<file path="src/rtl/canon_player_pkg.sv">
// Shared definitions for the canon player: note codes, the 12 MHz half-period
// table, the song ROM, beat-time constants, FSM state and per-voice state.
// No ports (package). Imported by canon_tone_gen and canon_player.
package canon_player_pkg;

    localparam int unsigned ADDR_W     = 6;
    localparam int unsigned TONE_W     = 16;
    localparam int unsigned CLK_HZ     = 12_000_000;
    localparam int unsigned BEAT_TICKS = CLK_HZ / 2;   // 500 ms beat

    typedef enum logic [3:0] {
        REST = 4'd0,
        DO   = 4'd1,
        RE   = 4'd2,
        MI   = 4'd3,
        FA   = 4'd4,
        SOL  = 4'd5,
        LA   = 4'd6,
        SI   = 4'd7,
        DO2  = 4'd8
    } note_e;

    typedef enum logic {
        ST_IDLE = 1'b0,
        ST_PLAY = 1'b1
    } state_e;

    typedef struct packed {
        logic              active;
        logic              finished;
        logic [ADDR_W-1:0] addr;
    } voice_t;

    // Half-period in clk cycles at 12 MHz (clk / (2 * f)).
    function automatic logic [TONE_W-1:0] note_half(input note_e code);
        logic [TONE_W-1:0] h;
        h = '0;
        case (code)
            DO:      h = 16'd22934;
            RE:      h = 16'd20431;
            MI:      h = 16'd18202;
            FA:      h = 16'd17181;
            SOL:     h = 16'd15306;
            LA:      h = 16'd13636;
            SI:      h = 16'd12149;
            DO2:     h = 16'd11467;
            default: h = '0;
        endcase
        return h;
    endfunction

    // Scaled half-period; never 0 so the tone counter always has a terminal count.
    function automatic logic [TONE_W-1:0] tone_half(input note_e code, input int unsigned shift);
        logic [TONE_W-1:0] h;
        h = note_half(code) >> shift;
        if (h == '0) begin
            h = TONE_W'(1);
        end
        return h;
    endfunction

    // Frere Jacques, 40 entries; everything past the song reads as a rest.
    function automatic note_e song_note(input logic [ADDR_W-1:0] idx);
        note_e n;
        n = REST;
        case (idx)
            6'd0, 6'd3, 6'd4, 6'd7, 6'd21, 6'd27,
            6'd28, 6'd30, 6'd32, 6'd34:                 n = DO;
            6'd1, 6'd5:                                 n = RE;
            6'd2, 6'd6, 6'd8, 6'd12, 6'd20, 6'd26:      n = MI;
            6'd9, 6'd13, 6'd19, 6'd25:                  n = FA;
            6'd10, 6'd14, 6'd16, 6'd18, 6'd22, 6'd24,
            6'd29, 6'd33:                               n = SOL;
            6'd17, 6'd23:                               n = LA;
            default:                                    n = REST;
        endcase
        return n;
    endfunction

endpackage

</file>
<file path="src/rtl/canon_tone_gen.sv">
// Square-wave tone generator for one voice.
// Ports: clk, rst (sync, active-high); half = half-period in cycles (>= 1);
// mute = force tone low and hold the counter; restart = clear counter and tone;
// tone = registered square-wave output.
module canon_tone_gen
    import canon_player_pkg::*;
(
    input  logic              clk,
    input  logic              rst,
    input  logic [TONE_W-1:0] half,
    input  logic              mute,
    input  logic              restart,
    output logic              tone
);

    logic [TONE_W-1:0] cnt_q, cnt_d;
    logic              tone_q, tone_d;

    // Restart beats mute; mute freezes the counter in place.
    always_comb begin
        cnt_d  = cnt_q;
        tone_d = tone_q;
        if (restart) begin
            cnt_d  = '0;
            tone_d = 1'b0;
        end else if (mute) begin
            tone_d = 1'b0;
        end else if (cnt_q >= half - TONE_W'(1)) begin
            cnt_d  = '0;
            tone_d = ~tone_q;
        end else begin
            cnt_d = cnt_q + TONE_W'(1);
        end
    end

    always_ff @(posedge clk) begin
        if (rst) begin
            cnt_q  <= '0;
            tone_q <= 1'b0;
        end else begin
            cnt_q  <= cnt_d;
            tone_q <= tone_d;
        end
    end

    assign tone = tone_q;

endmodule

</file>
<file path="src/rtl/canon_player.sv">
// Multi-voice round player: one song ROM shared by VOICES voices, voice v
// entering VOICE_LAG beats after voice v-1, each voice with its own tone gen.
// Ports: clk, rst (sync, active-high); start/stop/loop control levels;
// ch_out[v] tone per voice; voice_active[v]; busy (in PLAY); beat (one-cycle
// strobe at each beat boundary); done (one-cycle strobe at one-shot end).
// Build option: define CANON_PLAYER_ARTIC_EN to silence the last 1/8 of each
// beat (detached notes); undefined gives legato.
module canon_player
    import canon_player_pkg::*;
#(
    parameter int unsigned VOICES      = 2,
    parameter int unsigned SONG_LEN    = 40,
    parameter int unsigned VOICE_LAG   = 20,
    parameter int unsigned TEMPO_TICKS = BEAT_TICKS,
    parameter int unsigned DIV_SHIFT   = 0
) (
    input  logic              clk,
    input  logic              rst,
    input  logic              start,
    input  logic              stop,
    input  logic              loop,
    output logic [VOICES-1:0] ch_out,
    output logic [VOICES-1:0] voice_active,
    output logic              busy,
    output logic              beat,
    output logic              done
);

    localparam int unsigned TW     = (TEMPO_TICKS > 1) ? $clog2(TEMPO_TICKS) : 1;
    localparam int unsigned BC_MAX = (VOICES - 1) * VOICE_LAG;
    localparam int unsigned BC_W   = (BC_MAX > 0) ? $clog2(BC_MAX + 1) : 1;

    localparam logic [TW-1:0]     TEMPO_LAST = TW'(TEMPO_TICKS - 1);
    localparam logic [ADDR_W-1:0] ADDR_LAST  = ADDR_W'(SONG_LEN - 1);
    localparam logic [BC_W-1:0]   BC_TOP     = BC_W'(BC_MAX);

    state_e            state_q, state_d;
    logic [TW-1:0]     tempo_q, tempo_d;
    logic [BC_W-1:0]   bc_q, bc_d;
    voice_t            voice_q [VOICES];
    voice_t            voice_d [VOICES];
    logic              busy_q, busy_d;
    logic              beat_q, beat_d;
    logic              done_q, done_d;
    logic [VOICES-1:0] note_chg;
    logic              beat_tick;
    logic              fin_all;
    logic              artic_mute;

    // Next-state: tempo/beat counters, voice entry/advance/finish, FSM.
    always_comb begin
        state_d   = state_q;
        tempo_d   = tempo_q;
        bc_d      = bc_q;
        voice_d   = voice_q;
        note_chg  = '0;
        done_d    = 1'b0;
        fin_all   = 1'b0;
        beat_tick = (state_q == ST_PLAY) && (tempo_q == TEMPO_LAST);

        case (state_q)
            ST_IDLE: begin
                if (start && !stop) begin
                    state_d = ST_PLAY;
                    tempo_d = '0;
                    bc_d    = '0;
                    for (int v = 0; v < VOICES; v++) begin
                        voice_d[v] = '0;
                    end
                    voice_d[0].active = 1'b1;
                    note_chg[0]       = 1'b1;
                end
            end
            ST_PLAY: begin
                tempo_d = beat_tick ? '0 : tempo_q + TW'(1);
                if (beat_tick && bc_q != BC_TOP) begin
                    bc_d = bc_q + BC_W'(1);
                end
                for (int v = 0; v < VOICES; v++) begin
                    if (beat_tick) begin
                        if (voice_q[v].active) begin
                            note_chg[v] = 1'b1;
                            if (voice_q[v].addr == ADDR_LAST) begin
                                voice_d[v].addr = '0;
                                if (!loop) begin
                                    voice_d[v].active   = 1'b0;
                                    voice_d[v].finished = 1'b1;
                                end
                            end else begin
                                voice_d[v].addr = voice_q[v].addr + ADDR_W'(1);
                            end
                        end else if (!voice_q[v].finished && bc_d != bc_q &&
                                     bc_d == BC_W'(v * VOICE_LAG)) begin
                            // Entry only on the beat the counter steps onto this voice's slot.
                            voice_d[v].active = 1'b1;
                            voice_d[v].addr   = '0;
                            note_chg[v]       = 1'b1;
                        end
                    end
                end
                fin_all = 1'b1;
                for (int v = 0; v < VOICES; v++) begin
                    fin_all = fin_all & voice_d[v].finished;
                end
                if (fin_all || stop) begin
                    state_d = ST_IDLE;
                    done_d  = fin_all && !stop;
                    tempo_d = '0;
                    bc_d    = '0;
                    for (int v = 0; v < VOICES; v++) begin
                        voice_d[v] = '0;
                    end
                end
            end
            default: state_d = ST_IDLE;
        endcase

        busy_d = (state_d == ST_PLAY);
        beat_d = (state_d == ST_PLAY) && (tempo_d == TEMPO_LAST);
    end

`ifdef CANON_PLAYER_ARTIC_EN
    localparam bit            ARTIC_ON    = (TEMPO_TICKS / 8) > 0;
    localparam logic [TW-1:0] ARTIC_START = TW'(TEMPO_TICKS - TEMPO_TICKS / 8);

    // Silence the tail of every beat so repeated notes are separated.
    always_comb begin
        artic_mute = ARTIC_ON && (tempo_d >= ARTIC_START);
    end
`else
    always_comb begin
        artic_mute = 1'b0;
    end
`endif

    always_ff @(posedge clk) begin
        if (rst) begin
            state_q <= ST_IDLE;
            tempo_q <= '0;
            bc_q    <= '0;
            busy_q  <= 1'b0;
            beat_q  <= 1'b0;
            done_q  <= 1'b0;
            for (int v = 0; v < VOICES; v++) begin
                voice_q[v] <= '0;
            end
        end else begin
            state_q <= state_d;
            tempo_q <= tempo_d;
            bc_q    <= bc_d;
            busy_q  <= busy_d;
            beat_q  <= beat_d;
            done_q  <= done_d;
            for (int v = 0; v < VOICES; v++) begin
                voice_q[v] <= voice_d[v];
            end
        end
    end

    // Tone gens are fed next-state values so ch_out lines up with addr/active.
    for (genvar g = 0; g < VOICES; g++) begin : g_voice
        note_e             code_c;
        logic [TONE_W-1:0] half_c;
        logic              mute_c;
        logic              restart_c;

        assign code_c    = song_note(voice_d[g].addr);
        assign half_c    = tone_half(code_c, DIV_SHIFT);
        assign mute_c    = (code_c == REST) || artic_mute;
        assign restart_c = note_chg[g] || !voice_d[g].active;

        canon_tone_gen u_tone (
            .clk     (clk),
            .rst     (rst),
            .half    (half_c),
            .mute    (mute_c),
            .restart (restart_c),
            .tone    (ch_out[g])
        );

        assign voice_active[g] = voice_q[g].active;
    end

    assign busy = busy_q;
    assign beat = beat_q;
    assign done = done_q;

endmodule
</file>
<file path="config.mk">
export PLATFORM = asap7
export DESIGN_NAME = canon_player
export DESIGN_NICKNAME = d
export VERILOG_FILES = /design/src/rtl/canon_player_pkg.sv /design/src/rtl/canon_tone_gen.sv /design/src/rtl/canon_player.sv
export SDC_FILE = /design/constraint.sdc
export NUM_CORES = 1
export LEC_CHECK = 0
export CELL_PAD_IN_SITES_DETAIL_PLACEMENT = 1
export CELL_PAD_IN_SITES_GLOBAL_PLACEMENT = 2
export CORE_ASPECT_RATIO = 0.75
export CORE_UTILIZATION = 30
export CORNER = WC
export DETAILED_ROUTE_END_ITERATION = 6
export DONT_BUFFER_PORTS = 1
export MAX_ROUTING_LAYER = M5
export PLACE_DENSITY_LB_ADDON = 0.1
export SETUP_SLACK_MARGIN = 20.0
export SKIP_CTS_REPAIR_TIMING = 1
export SLEW_MARGIN = 25
export SYNTH_ARGS = -nofsm -noshare
export SYNTH_HDL_FRONTEND = slang
export SYNTH_SLANG_ARGS = --single-unit
</file>
<file path="constraint.sdc">
# times in ps, capacitances in fF
create_clock -name clk -period 980 [get_ports clk]
set_input_delay 49 -clock clk [delete_from_list [all_inputs] [get_ports clk]]
set_output_delay 49 -clock clk [all_outputs]
set_load 1 [all_outputs]
</file>
Word level (Yosys, flattened, before mapping). Memory sizes are Yosys's and may differ from the RTL's. Cells that the tools add are included.

Bits in latches: 0. Memories kept: 4. Memory bits (writable): 0. Word-level logic and storage cells: 114. Bits in registers: 81. Memory bits (read-only): 864. Input bits: 5. Output and inout bits: 7.

Memory list: (name not given) (depth 16, width 15, read ports 1, clocked after memory_dff 0, wr ports 0, RTL line canon_player_pkg.sv:38) `case (code)`; (name not given) (depth 16, width 15, read ports 1, clocked after memory_dff 0, wr ports 0, RTL line canon_player_pkg.sv:38); (name not given) (depth 64, width 3, read ports 1, clocked after memory_dff 0, wr ports 0, RTL line canon_player_pkg.sv:66) `case (idx)`; (name not given) (depth 64, width 3, read ports 1, clocked after memory_dff 0, wr ports 0, RTL line canon_player_pkg.sv:66).

Multiply operators: 0. Muxes and demuxes: 45. Shift operators: 0. Bitwise gates (word level): 5. Reduce and logical (&&, ||, !) cells: 27. Equality and inequality tests: 8. Div/mod/pow operators: 0. $lt $le $gt $ge: 2. Add/sub/neg operators: 8.

Operators with widths (count): 16-bit two-way mux (6); 23-bit two-way mux (3); 23-bit equality test (second input constant) (2); 23-bit one-hot mux with 2 select lines (1); 6-bit two-way mux (6); 16-bit by 1-bit adder with 16-bit output (second input constant) (2); 16-bit greater-or-equal comparator (2); 16-bit zero test (2); 8-bit two-way mux (4); 16-bit one-hot mux with 2 select lines (1); 16-bit by 1-bit subtractor with 16-bit output (second input constant) (2); 23-bit by 1-bit adder with 23-bit output (second input constant) (1); 5-bit two-way mux (4); 1-bit two-way mux (13); 6-bit by 1-bit adder with 6-bit output (second input constant) (2); 6-bit equality test (second input constant) (2); 5-bit one-hot mux with 2 select lines (1); 1-bit logical AND (9); 3-bit OR reduction (3); 4-bit zero test (2); 2-bit two-way mux (4); 5-bit by 1-bit adder with 5-bit output (second input constant) (1); 5-bit equality test (second input constant) (1); 1-bit zero test (5); other kinds (9) (16).

Longest topological paths before layout. Gate-level depths: netlist of run 1. An unclocked memory read counts as a cell.

Depth after elaboration: 23. Gate-level depth with buffers: 21. Gate-level depth less buffers: 16.

Modules after synthesis. A second synthesis of run 1 with hierarchy kept.

Cells, all modules: 957. Area total of the unflattened synthesis: 110.750 µm².

Modules (own cells, without submodules): canon_player (area each 69.678 µm², cells an instance 631, seq. area each 13.705 µm², times used 1); canon_tone_gen at g_voice[0].u_tone (area each 22.147 µm², cells an instance 179, seq. area each 4.957 µm², times used 1); canon_tone_gen at g_voice[1].u_tone (area each 18.925 µm², cells an instance 147, seq. area each 4.957 µm², times used 1).

Worst setup path after synthesis of run 1. Ideal clock, no wire load.

Path type: reg-to-reg. Start: register tempo_q[0]. End: register g_voice[0].u_tone.cnt_q[13]. Buffers on the path: 3. Stages on the path, launching flop included: 20. Library setup time: 8.2 ps. Required time: 971.8 ps. Arrival time: 1118.4 ps. Setup slack: -146.6 ps. Clock period less this slack: 1126.6 ps. Cell sequence: DFFHQNx1 -> OR5x1 -> BUFx3 -> OR3x1 -> OR4x1 -> OAI21x1 -> NAND2x2 -> AO21x2 -> AO21x2 -> BUFx4f -> OA31x2 -> OA21x2 -> OR4x1 -> OR5x1 -> OR3x1 -> OR3x1 -> OR3x1 -> AND2x2 -> OA211x2 -> BUFx3.

Cells in the longest elaborated chain, start to end: 21. Elaborated cells on any way between the ends: 35. Classes of those cells: 1 x add/sub; 1 x order compare; 2 x eq/ne; 17 x mux; 1 x bitwise; 11 x reduce/logical; 2 x memory.

RTL lines: start, declared (RTL line canon_player.sv:38) `logic [TW-1:0] tempo_q, tempo_d;`; start signal, assigned (RTL line canon_player.sv:149) `tempo_q <= tempo_d;`; 23-bit equality test (*) (RTL line canon_player.sv:59) `beat_tick = (state_q == ST_PLAY) && (tempo_q == TEMPO_LAST);`; 1-bit logical AND (*) (RTL line canon_player.sv:59); 1-bit logical AND (RTL line canon_player.sv:76) `if (beat_tick && bc_q != BC_TOP) begin`; 5-bit two-way mux (RTL line canon_player.sv:76); 5-bit two-way mux (RTL line canon_player.sv:61) `case (state_q)`; 5-bit != test (RTL line canon_player.sv:92) `end else if (!voice_q[v].finished && bc_d != bc_q &&`; 1-bit logical AND (2 in series) (RTL line canon_player.sv:92); 6-bit two-way mux (RTL line canon_player.sv:92); [... 4 more ...]; 16-bit one-hot mux with 2 select lines (RTL line canon_player.sv:61); memory 64 x 3 bit; memory 16 x 15 bit; 16-bit zero test (RTL line canon_player_pkg.sv:56) `if (h == '0) begin`; 16-bit two-way mux (RTL line canon_player_pkg.sv:56); 16-bit by 1-bit subtractor with 16-bit output (RTL line canon_tone_gen.sv:28) `end else if (cnt_q >= half - TONE_W'(1)) begin`; 16-bit greater-or-equal comparator (RTL line canon_tone_gen.sv:28); 16-bit two-way mux (RTL line canon_tone_gen.sv:28); end signal, assigned (RTL line canon_tone_gen.sv:41) `cnt_q <= cnt_d;`; end, declared (RTL line canon_tone_gen.sv:16) `logic [TONE_W-1:0] cnt_q, cnt_d;`.

Mark *: on every way between the ends. The rest lies on a longest branch, timed or not. The select of a mux whose other input is x is not followed. A chain may end at the register's enable or synchronous reset.

Worst setup path after layout of run 1.
Start: register tempo_q[1]. End: register g_voice[0].u_tone.tone_q.

Cells in the longest elaborated chain, start to end: 20. Elaborated cells on any way between the ends: 34. Classes of those cells: 1 x add/sub; 1 x order compare; 2 x eq/ne; 16 x mux; 1 x bitwise; 11 x reduce/logical; 2 x memory.

RTL lines: 23-bit equality test (*) (RTL line canon_player.sv:59); 1-bit logical AND (*) (RTL line canon_player.sv:59); 1-bit logical AND (RTL line canon_player.sv:76); 5-bit two-way mux (RTL line canon_player.sv:76); 5-bit two-way mux (RTL line canon_player.sv:61); 5-bit != test (RTL line canon_player.sv:92); 1-bit logical AND (2 in series) (RTL line canon_player.sv:92); 6-bit two-way mux (RTL line canon_player.sv:92); [... 3 more ...]; 16-bit two-way mux (RTL line canon_player.sv:105) `if (fin_all || stop) begin`; 16-bit one-hot mux with 2 select lines (RTL line canon_player.sv:61); memory 64 x 3 bit; memory 16 x 15 bit; 16-bit zero test (RTL line canon_player_pkg.sv:56); 16-bit two-way mux (RTL line canon_player_pkg.sv:56); 16-bit by 1-bit subtractor with 16-bit output (RTL line canon_tone_gen.sv:28); 16-bit greater-or-equal comparator (RTL line canon_tone_gen.sv:28); end signal, assigned (RTL line canon_tone_gen.sv:42) `tone_q <= tone_d;`; end, declared (RTL line canon_tone_gen.sv:17) `logic tone_q, tone_d;`.

Marked as above.

==> impl_results.md, run 1 <==
* Run status: complete, but fails checks
* Violated checks: setup timing
* Count of non-filler cells in the finished layout at 1166
* Effective utilization at floorplan at 30.5%
* Hold violation total from the final report at 0
* Antenna Diode Count at 0
* CTS buffer count at 9
* Wire length after detailed routing at 2.95 mm
* Hold Path Class: in -> reg
* Max Fclk at 973 MHz
* Actual transition at the worst max-transition pin at 202 ps
* Wire length of the first global-routing pass at 4.55 mm
* Synthesized instance count at 907
* Highest-delay cell along the critical path: OR5x1_ASAP7_75t_R
* Drt initial violations at 212
* Cell count after placement at 1144
* M2 Routed Length at 1.32 mm
* Remaining Overflow, GRT at 0
* Critical path peak fanout at 8
* Number of buffers on the longest clock path at 2
* Critical path startpoint category: flip-flop
* PwrDens at 1410 nW/µm²
* Largest cells by area after synthesis: DFFHQNx1_ASAP7_75t_R 22%, OA21x2_ASAP7_75t_R 5.9%, OR3x1_ASAP7_75t_R 5.7%
* Vertical die dimension at 18.1 µm
* Sequential cell fraction of total power at 44.6%
* Setup repair after global routing missed its margin: yes
* Category of the most critical setup path: reg -> reg
* NetSw at 0.0392 mW
* Clock tree from TritonCTS: built
* Seq/Total Area, Yosys at 22.1%
* MaxCap Viol Count at 0
* Vias after detailed routing at 9129
* Clock-pin slew on the worst setup and hold paths at 27 ps
* Final-stage net count at 1048
* Syn_nets at 912
* Number of distinct library cells after synthesis at 42
* Num ports at 12
* Worst relative slew slack at 36.8%
* Buffer cell driving the clock tree root: BUFx8_ASAP7_75t_R
* Post-route cell area at 122 µm²
* Post-synthesis area per instance at 0.115 µm²
* Cell type contributing the most total cell area after synthesis: DFFHQNx1_ASAP7_75t_R
* Max-slew violation total from the final report at 0
* Clk_skew at 5.09 ps
* Tcrit/Tclk final at 105%
* Worst Hold Slack at 7.58 ps
* Pin count of the biggest net entering global routing at 27
* Area overhead of the layout relative to synthesis at 16.7%
* Remaining routing DRC violations at 0
* Share of total power consumed by net switching at 23.0%
* GRT Overall Usage at 10.9%
* Number of iterations in the first detailed-routing pass at 4
* Count of warnings emitted by yosys at 1
* Commonest non-fill, non-tap cells in the layout: 158 x BUFx2_ASAP7_75t_R, 79 x DFFHQNx1_ASAP7_75t_R, 67 x OR3x1_ASAP7_75t_R, 61 x AO21x1_ASAP7_75t_R, 61 x OA21x2_ASAP7_75t_R
* Port bufs at 0
* M3 WL at 1.43 mm
* Fin util at 35.6%
* CTS H-Tree Depth at 3
* Die width at 23.5 µm
* Cell area after placement at 117 µm²
* Die footprint at 426 µm²
* Most common cell after layout, fill and taps aside: BUFx2_ASAP7_75t_R
* Highest cell delay on the worst timing path at 94 ps
* Fraction of final layout cells with drive strength greater than 1 at 44.4%
* Later-pin clock latency in the skew report at 81 ps
* Post-Syn Area at 104 µm²
* Crit-path leading delay family: simple AND/OR/NAND/NOR gates
* Routed Antenna Nets at 0
* Number of core rows at 59
* Share of power burned in combinational logic at 9.8%
* Setup violation total in the final timing report at 32
* Worst path setup slack after routing at -48.2 ps
* Primary flip-flop cell chosen by synthesis mapping: DFFHQNx1_ASAP7_75t_R
* Core area at 342 µm²
* Async set-or-reset flop fraction in the synthesized netlist at 0%
* Routed length on M4 at 169 µm
* Cell internal power dissipation at 0.130 mW
* Sinks on Clock Net at 79
* Detailed-route vias per instance at 7.83
* Power share of the clock group at 45.7%
* Routability congestion estimate at 0.628
* Worst Setup End Kind: flip-flop
* Placed wire-length estimate after detailed placement at 2.29 mm
* CP arrival at 1105 ps
* Buffers & Inverters on Critical Path at 2
* Number of register bits inferred by synthesis at 79
* Number of global-route vias before repair at 8580
* CP cell instances: OR5x1 > NOR3x1 > BUFx6f > AND4x1 > AND2x2 > OA21x2 > OA22x2 > AO21x1 > AND4x1 > OA31x2 > OR3x1 > XNOR2x2 > OR5x1 > AND5x1 > AO221x1 > BUFx2 > OA211x2 > AO21x1
* Maximum vdd drop at 782 µV
* Average wire per standard cell at 2.53 µm
* Top routing layer in use: M5
* Shortest clock period the worst path allows after layout at 1028 ps
* Critical Path RT at 1057 ps
* Leakage power at 1930 nW
* Area fraction of the dominant cell type after synthesis at 22.1%
-- cell usage after synthesis, drive strengths merged (6+ instances only) --
library cell / number
OA22: 6
OR3: 68
XOR2: 11
AND2: 52
INV: 60
OR4: 19
DFFHQN: 79
AND3: 47
BUF: 74
OA211: 38
OR5: 15
AO32: 15
AND5: 13
XNOR2: 24
OR2: 36
AND4: 41
AO21: 64
NAND2: 53
AOI21: 29
OAI21: 35
OA21: 60
NOR2: 26
AO221: 10
-- tightest hold or removal path, cell delays in order --
cell	delay (ps)
OR2x2_ASAP7_75t_R	24
OR3x1_ASAP7_75t_R	23
AOI21x1_ASAP7_75t_R	13
-- cells by family after synthesis --
kind of cell / Yosys count / share of synthesized area, %
AND/OR/NAND/NOR: 377 / 33.9
AO/OA/AOI/OAI: 280 / 30.4
buffers and inverters: 134 / 7.92
flip-flops: 79 / 22.1
XOR/XNOR: 35 / 5.40
adder cells (fa/ha/maj): 2 / 0.252
-- power groups by stage --
stage | Sequential, mW | Combinational (mW) | Clock (mW)
6_report | 0.0762 | 0.0167 | 0.0780
4_1_cts | 0.0762 | 0.0160 | 0.0796
3_5_place_dp | 0.0788 | 0.0159 | 0
3_3_place_gp | 0.0789 | 0.0158 | 0
5_1_grt | 0.0761 | 0.0176 | 0.0821
2_1_floorplan | 0.0788 | 0.0132 | 0
-- per-stage QoR --
step                power [mW]  setup TNS, ps  setup slack [ps]
finish                   0.171           -850             -48.2
global route             0.176          -1707             -75.5
CTS                      0.172          -1429             -52.5
detailed placement      0.0948          -1295             -47.5
global placement        0.0946          -1091             -39.3
floorplan               0.0920          -2109              -120
-- state kept, by name (all words and copies together), names as in the netlist --
name	flops
bc_q	5
voice_active	2
tempo_q	23
g_voice.u_tone.tone	2
beat	1
busy	1
voice_q	14
g_voice.u_tone.cnt_q	30
done	1
-- routing by layer --
| layer | vias up | global-route usage [%] |
|---|---|---|
| M3 | 329 | 16.6 |
| M2 | 5178 | 20.4 |
| M4 | 27 | 2.10 |
| M7 | - | - |
| M1 | 3595 | - |
| M5 | 0 | 1.23 |
| M6 | 0 | - |
-- final cells by class --
| type | instances | area (µm²) |
|---|---|---|
| clock buffer | 14 | 2.93 |
| clock inverter | 2 | 0.146 |
| fill | 2087 | 220 |
| inverter | 60 | 2.62 |
| multi-input combinational | 695 | 73.6 |
| sequential | 79 | 23.0 |
| tap | 118 | 3.44 |
| timing repair buffer | 198 | 15.7 |
-- path summary, 6_finish.rpt --
kind / start / end / slack, ps / cells past startpoint
max: tempo_q[1] / g_voice[0].u_tone.tone / -48 / 18
min: loop / voice_q[6] / 8 / 3
max reg2reg: tempo_q[1] / g_voice[0].u_tone.tone / -48 / 18
min reg2reg: g_voice[1].u_tone.cnt_q[10] / g_voice[1].u_tone.cnt_q[10] / 107 / 2
(Power assumes the default switching activity.)
==> inputs of run 2 (changes only) <==
--- a/config.mk
+++ b/config.mk
@@ -7,7 +7,7 @@
 export LEC_CHECK = 0
 export CELL_PAD_IN_SITES_DETAIL_PLACEMENT = 1
 export CELL_PAD_IN_SITES_GLOBAL_PLACEMENT = 2
-export CORE_ASPECT_RATIO = 0.75
+export CORE_ASPECT_RATIO = 0.7
 export CORE_UTILIZATION = 30
 export CORNER = WC
 export DETAILED_ROUTE_END_ITERATION = 6
==> impl_results.md, run 2 (same netlist as run 1, synthesis figures left out) <==
* Run status: complete, but fails checks
* Violated checks: setup timing
* Max Fclk at 971 MHz
* Number of global-route vias before repair at 8791
* Remaining routing DRC violations at 0
* Setup repair after global routing missed its margin: yes
* CTS H-Tree Depth at 3
* Maximum vdd drop at 688 µV
* Fraction of final layout cells with drive strength greater than 1 at 46.9%
* Count of non-filler cells in the finished layout at 1209
* Clk_skew at 6.48 ps
* Tcrit/Tclk final at 105%
* Critical Path RT at 1054 ps
* Slack of the worst reg-to-reg path at -50 ps
* Largest registers: g_voice.u_tone.cnt_q: 30 flops, tempo_q: 23 flops, voice_q: 14 flops
* Worst path setup slack after routing at -50.1 ps
* Number of core rows at 57
* Path depth of the worst reg2reg path at 17
* Power share of the clock group at 43.4%
* Critical path destination: g_voice[0].u_tone.cnt_q[14]
* Pin count of the biggest net entering global routing at 27
* CP arrival at 1104 ps
* NetSw at 0.0384 mW
* Hold violation total from the final report at 0
* Routed Antenna Nets at 0
* Fill cell count at 2141
* Detailed-route vias per instance at 7.81
* Port bufs at 0
* Vertical die dimension at 17.6 µm
* Peak-usage layer in the global routing report: M2
* MaxCap Viol Count at 0
* Final-stage net count at 1095
* Worst Setup SP: tempo_q[4]
* PwrDens at 1320 nW/µm²
* Routability congestion estimate at 0.638
* CP cell instances: OR5x1 > OR3x1 > OR4x1 > OAI21x1 > NAND2x2 > AO21x2 > AO21x2 > BUFx3 > OA31x2 > OA21x2 > OR4x1 > OR5x1 > OR3x1 > OR3x1 > OR3x1 > XNOR2x1 > OA211x2
* M4 layer usage reported by global route at 2.12%
* Vias after detailed routing at 9442
* Commonest non-fill, non-tap cells in the layout: 186 x BUFx2_ASAP7_75t_R, 79 x DFFHQNx1_ASAP7_75t_R, 67 x OR3x1_ASAP7_75t_R, 61 x OA21x2_ASAP7_75t_R
* Number of buffers on the longest clock path at 2
* Num ports at 12
* Most common cell after layout, fill and taps aside: BUFx2_ASAP7_75t_R
* Highest cell delay on the worst timing path at 88 ps
* Critical path peak fanout at 7
* M3 GRT Util at 16.9%
* Storage element area at 23.0 µm²
* Effective utilization at floorplan at 30.5%
* GRT Overall Usage at 11.3%
* Fin util at 36.7%
* Drt initial violations at 189
* Die footprint at 427 µm²
* Later-pin clock latency in the skew report at 82 ps
* Number of iterations in the first detailed-routing pass at 4
* Cell internal power dissipation at 0.125 mW
* Buffer cell driving the clock tree root: BUFx8_ASAP7_75t_R
* Die width at 24.3 µm
* Wire length after detailed routing at 3.10 mm
* Top register by number of flip-flops: g_voice.u_tone.cnt_q
* Worst relative slew slack at 37.6%
* CTS buffer count at 9
* Clock-pin slew on the worst setup and hold paths at 24 ps
* Setup violation total in the final timing report at 32
* M2 Resource Use GR at 21.9%
* Sequential cell fraction of total power at 46.1%
* Leakage power at 2040 nW
* Worst Setup End Kind: flip-flop
* Remaining Overflow, GRT at 0
* Core area at 342 µm²
* Cell seen most often among critical-path stages: OR3x1_ASAP7_75t_R
* Wire length of the first global-routing pass at 4.69 mm
* Hold Path Class: in -> reg
* Area overhead of the layout relative to synthesis at 20.4%
* Share of total power consumed by net switching at 23.2%
* Launch point of the worst reg-to-reg path: tempo_q[4]
* Worst Hold Slack at 8.10 ps
* Cell count after placement at 1161
* Share of power burned in combinational logic at 10.5%
* Destination of the worst register-to-register timing path: g_voice[0].u_tone.cnt_q[14]
* Sinks on Clock Net at 79
* Actual transition at the worst max-transition pin at 200 ps
* Critical path startpoint category: flip-flop
* Highest-delay cell along the critical path: OR5x1_ASAP7_75t_R
* Area of the multi-input gates at 73.9 µm²
* Antenna Diode Count at 0
* Category of the most critical setup path: reg -> reg
* Shortest clock period the worst path allows after layout at 1030 ps
* Clock tree from TritonCTS: built
* Placed wire-length estimate after detailed placement at 2.38 mm
* Max-slew violation total from the final report at 0
* Flip-flop count of the largest register, all copies and words added at 30
* Final Total Pwr at 0.165 mW
* Average wire per standard cell at 2.56 µm
## run 2: cell count changes in the layout (fill, tap and decap cells not counted), moves of 3 or more
| cell | before | now |
|---|---|---|
| AND2x4_ASAP7_75t_R | 3 | 6 |
| BUFx2_ASAP7_75t_R | 158 | 186 |
| BUFx4f_ASAP7_75t_R | 0 | 3 |
| BUFx3_ASAP7_75t_R | 29 | 45 |
## run 2: worst min path at each step
stage | from | endpoint | slack, ps | cells past startpoint
final | loop | voice_q[6] | 8 | 3
after global routing | loop | voice_q[6] | 5 | 3
after CTS | rst | tempo_q[3] | -48 | 1
after detailed placement | rst | tempo_q[3] | 44 | 1
after global placement | rst | tempo_q[3] | 45 | 1
after floorplan | stop | done | 65 | 2
## run 2: cell type report
cell class                 count  area share (%)
tap                          114            2.65
sequential                    79            18.4
multi-input combinational    696            59.0
clock buffer                  16            2.23
timing repair buffer         244            15.7
inverter                      60            2.09
## run 2: power groups by stage
| stage | Sequential, mW | Clock, mW | Combinational, mW |
|---|---|---|---|
| CTS | 0.0762 | 0.0731 | 0.0162 |
| global placement | 0.0788 | 0 | 0.0159 |
| finish | 0.0762 | 0.0718 | 0.0174 |
| floorplan | 0.0788 | 0 | 0.0132 |
| global route | 0.0761 | 0.0756 | 0.0181 |
| detailed placement | 0.0788 | 0 | 0.0162 |
## run 2: metal layers
metal  routed length, µm  vias up
M1                     -     3688
M2                  1440     5390
M3                  1450      345
M4                   177       19
M5                    37        0
M6                     0        0
M7                     0        -
## run 2: worst max-delay path, delay by kind of cell (launching register included)
kind | cells | cell delay [ps]
and+or+nand+nor | 9 | 572
buffers and inverters | 1 | 34
xor gates and xnor gates | 1 | 36
DFF | 1 | 81
AOI/OAI and AO/OA | 6 | 295
## run 2: through the flow
step	cell area, µm²	TNS [ps]	setup WS (ps)
final	125	-996	-50.1
after global routing	125	-1927	-77.4
after CTS	122	-1449	-57.8
after detailed placement	119	-1269	-52.1
after global placement	119	-952	-40.5
after floorplan	105	-2109	-120
==> inputs of run 3 (changes only) <==
--- a/config.mk
+++ b/config.mk
@@ -5,6 +5,7 @@
 export SDC_FILE = /design/constraint.sdc
 export NUM_CORES = 1
 export LEC_CHECK = 0
+export ABC_AREA = 1
 export CELL_PAD_IN_SITES_DETAIL_PLACEMENT = 1
 export CELL_PAD_IN_SITES_GLOBAL_PLACEMENT = 2
 export CORE_ASPECT_RATIO = 0.7
@@ -19,4 +20,6 @@
 export SLEW_MARGIN = 25
 export SYNTH_ARGS = -nofsm -noshare
 export SYNTH_HDL_FRONTEND = slang
+export SYNTH_HIERARCHICAL = 1
+export SYNTH_MINIMUM_KEEP_SIZE = 0
 export SYNTH_SLANG_ARGS = --single-unit
==> constraint.sdc (replaced) <==
# times in ps, capacitances in fF
create_clock -name clk -period 980 [get_ports clk]
set_input_delay 49 -clock clk [delete_from_list [all_inputs] [get_ports clk]]
set_output_delay 49 -clock clk [all_outputs]
set_load 2 [all_outputs]
==> impl_results.md, run 3 <==
* Most common cell after layout, fill and taps aside: BUFx2_ASAP7_75t_R
* Antenna Diode Count at 0
* Slack of the worst reg-to-reg path at -216 ps
* Remaining Overflow, GRT at 0
* Detailed-route vias per instance at 6.35
* Port bufs at 0
* Vias after detailed routing at 9905
* Die width at 26.4 µm
* Fill cell count at 2676
* Placed wire-length estimate after detailed placement at 2.55 mm
* Drt initial violations at 117
* Maximum vdd drop at 888 µV
* Count of non-filler cells in the finished layout at 1561
* Number of instances on the worst hold path at 2
* Worst Hold Slack at 7.85 ps
* Num ports at 12
* M3 WL at 1.28 mm
* Number of iterations in the first detailed-routing pass at 3
* Run status: complete, but fails checks
* Terminating pin of the worst hold path: busy
* Clock tree from TritonCTS: built
* Wire length of the first global-routing pass at 4.84 mm
* Average wire per standard cell at 1.96 µm
* Most used standard cells in the synthesized netlist: 175 x INVx1_ASAP7_75t_R, 132 x NOR2x1_ASAP7_75t_R, 131 x NAND2x1_ASAP7_75t_R
* Number of global-route vias before repair at 9364
* Launch point of the worst reg-to-reg path: tempo_q[1]
* Post-Syn Area at 125 µm²
* Synthesized instance count at 1125
* Routability congestion estimate at 0.599
* Worst path setup slack after routing at -216 ps
* Flip-flop count of the largest register, all copies and words added at 32
* Violated checks: setup timing
* Die footprint at 504 µm²
* Shortest clock period the worst path allows after layout at 1196 ps
* Critical path startpoint category: flip-flop
* GRT Overall Usage at 9.79%
* Clk_skew at 6.78 ps
* M2 Routed Length at 1.66 mm
* PwrDens at 1050 nW/µm²
* Worst Setup End Kind: flip-flop
* Category of the most critical setup path: reg -> reg
* Most frequent cell after synthesis: INVx1_ASAP7_75t_R
* Cell type contributing the most total cell area after synthesis: DFFHQNx1_ASAP7_75t_R
* Area of the multi-input gates at 91.8 µm²
* Critical path peak fanout at 4
* Tcrit/Tclk final at 122%
* Commonest non-fill, non-tap cells in the layout: 261 x BUFx2_ASAP7_75t_R, 172 x INVx1_ASAP7_75t_R, 126 x NOR2x1_ASAP7_75t_R, 122 x NAND2x1_ASAP7_75t_R, 112 x AOI21x1_ASAP7_75t_R
* CP arrival at 1255 ps
* Later-pin clock latency in the skew report at 84 ps
* Routed Antenna Nets at 0
* Setup violation total in the final timing report at 34
* Number of register bits inferred by synthesis at 81
* Cell count after placement at 1514
* Hold Path Class: in -> reg
* Leakage power at 2390 nW
* Max Fclk at 836 MHz
* Combinational family with the most area after synthesis: simple AND/OR/NAND/NOR gates
* Area fraction of the dominant cell type after synthesis at 18.9%
* Highest-delay cell along the critical path: DFFHQNx1_ASAP7_75t_R
* Compound-gate portion of the synthesized area at 25.1%
* Cell seen most often among critical-path stages: AOI21x1_ASAP7_75t_R
* Storage element area at 23.6 µm²
* Highest cell delay on the worst timing path at 95 ps
* Post-synthesis area per instance at 0.111 µm²
* Setup repair after global routing missed its margin: yes
* CTS H-Tree Depth at 3
* Number of buffers on the longest clock path at 2
* Wire length after detailed routing at 3.07 mm
* MaxCap Viol Count at 0
* Primary flip-flop cell chosen by synthesis mapping: DFFHQNx1_ASAP7_75t_R
* CTS buffer count at 9
* Number of distinct library cells after synthesis at 41
* Critical Path RT at 1039 ps
* Worst Setup SP: tempo_q[1]
* Hold violation total from the final report at 0
* Core area at 408 µm²
* Buffer cell driving the clock tree root: BUFx8_ASAP7_75t_R
* Async set-or-reset flop fraction in the synthesized netlist at 0%
* Pin count of the biggest net entering global routing at 30
* Largest cells by area after synthesis: DFFHQNx1_ASAP7_75t_R 19%, AOI21x1_ASAP7_75t_R 10%, NOR2x1_ASAP7_75t_R 9.2%
* Routed length on M4 at 97 µm
* Parity-gate share of the synthesized area counting xor and xnor cells at 5.41%
* Worst relative slew slack at 46.5%
* Largest registers: g_voice.u_tone/cnt_q: 32 flops, tempo_q: 23 flops, voice_q: 14 flops
* Path depth of the worst reg2reg path at 32
* Clock-pin slew on the worst setup and hold paths at 30 ps
* Fraction of final layout cells with drive strength greater than 1 at 38.3%
* Top register by number of flip-flops: g_voice.u_tone/cnt_q
* Destination of the worst register-to-register timing path: g_voice[0].u_tone/cnt_q[13]
* Simple-gate share of the synthesized area at 41.0%
* Remaining routing DRC violations at 0
* Area overhead of the layout relative to synthesis at 24.9%
* Post-synthesis share of cell area spent on full adders, half adders and majority gates at 0.629%
* Final-stage net count at 1437
* Seq/Total Area, Yosys at 18.9%
* Number of core rows at 62
* Count of warnings emitted by yosys at 34
* Effective utilization at floorplan at 30.7%
* Beginning of the worst hold path: start
* Actual transition at the worst max-transition pin at 171 ps
* Max-slew violation total from the final report at 0
* Vertical die dimension at 19.1 µm
* Sinks on Clock Net at 81
## run 3: cell count changes in the layout (fill, tap and decap cells not counted), moves of 24 or more
cell / before / now
OAI21x1_ASAP7_75t_R: 35 / 79
OA21x2_ASAP7_75t_R: 61 / 21
NAND2x1_ASAP7_75t_R: 50 / 122
XOR2x2_ASAP7_75t_R: 11 / 35
AO21x1_ASAP7_75t_R: 60 / 24
OR2x2_ASAP7_75t_R: 35 / 4
OR3x1_ASAP7_75t_R: 67 / 19
AND4x1_ASAP7_75t_R: 39 / 5
OA211x2_ASAP7_75t_R: 38 / 4
INVx1_ASAP7_75t_R: 60 / 172
NAND3x1_ASAP7_75t_R: 3 / 42
AOI21x1_ASAP7_75t_R: 29 / 112
BUFx2_ASAP7_75t_R: 186 / 261
NOR2x1_ASAP7_75t_R: 26 / 126
## run 3: cells by family after synthesis
logic type / Yosys count
AO/OA/AOI/OAI: 272
XOR/XNOR: 42
adder cells (fa/ha/maj): 6
buffers and inverters: 221
flip-flops: 81
other: 1
AND/OR/NAND/NOR: 502
## run 3: per-stage QoR
stage               setup slack [ps]  setup TNS (ps)  power, mW  utilization, %  instance area [µm²]
floorplan                       -355          -10129     0.0889               -                  126
global placement                -227           -7343     0.0916            36.7                  150
detailed placement              -223           -7388     0.0916            36.7                  150
CTS                             -230           -7571      0.165            37.4                  153
global route                    -280           -9047      0.169            38.3                  156
finish                          -216           -6830      0.164            38.3                  156
## run 3: report_power, final
part           switching (mW)  total [mW]  internal, mW
sequential           0.000283      0.0778        0.0773
combinational         0.00640      0.0120       0.00343
clock                  0.0343      0.0741        0.0397
total                  0.0410       0.164         0.120
## run 3: metal layers
layer  part of all wire [%]  global-route usage (%)
M2                       54                    21.1
M3                       42                    12.9
M4                      3.2                    1.65
M5                     0.95                    1.11
M6                        0                       -
M7                        0                       -
## run 3: area by class of cell
| cell class | count | area share [%] |
|---|---|---|
| multi-input combinational | 823 | 58.7 |
| tap | 124 | 2.31 |
| timing repair buffer | 315 | 16.1 |
| sequential | 81 | 15.1 |
| clock inverter | 4 | 0.410 |
| tie | 11 | 0.308 |
| clock buffer | 12 | 1.49 |
| inverter | 191 | 5.59 |
## run 3: critical path: cells and delay by family, from the launching register on
family	cells	cell delay, ps
AND/OR/NAND/NOR	17	558
flip-flops	1	95
AO/OA/AOI/OAI	9	296
buffers and inverters	6	212
## run 3: worst max-delay path by stage
stage | to | cells past startpoint | slack [ps]
after global placement | g_voice[0].u_tone/cnt_q[5] | 31 | -227
after floorplan | g_voice[1].u_tone/cnt_q[12] | 32 | -355
after CTS | g_voice[0].u_tone/cnt_q[5] | 31 | -230
after global routing | g_voice[0].u_tone/cnt_q[5] | 34 | -280
final | g_voice[0].u_tone/cnt_q[13] | 32 | -216
after detailed placement | g_voice[0].u_tone/cnt_q[8] | 32 | -223
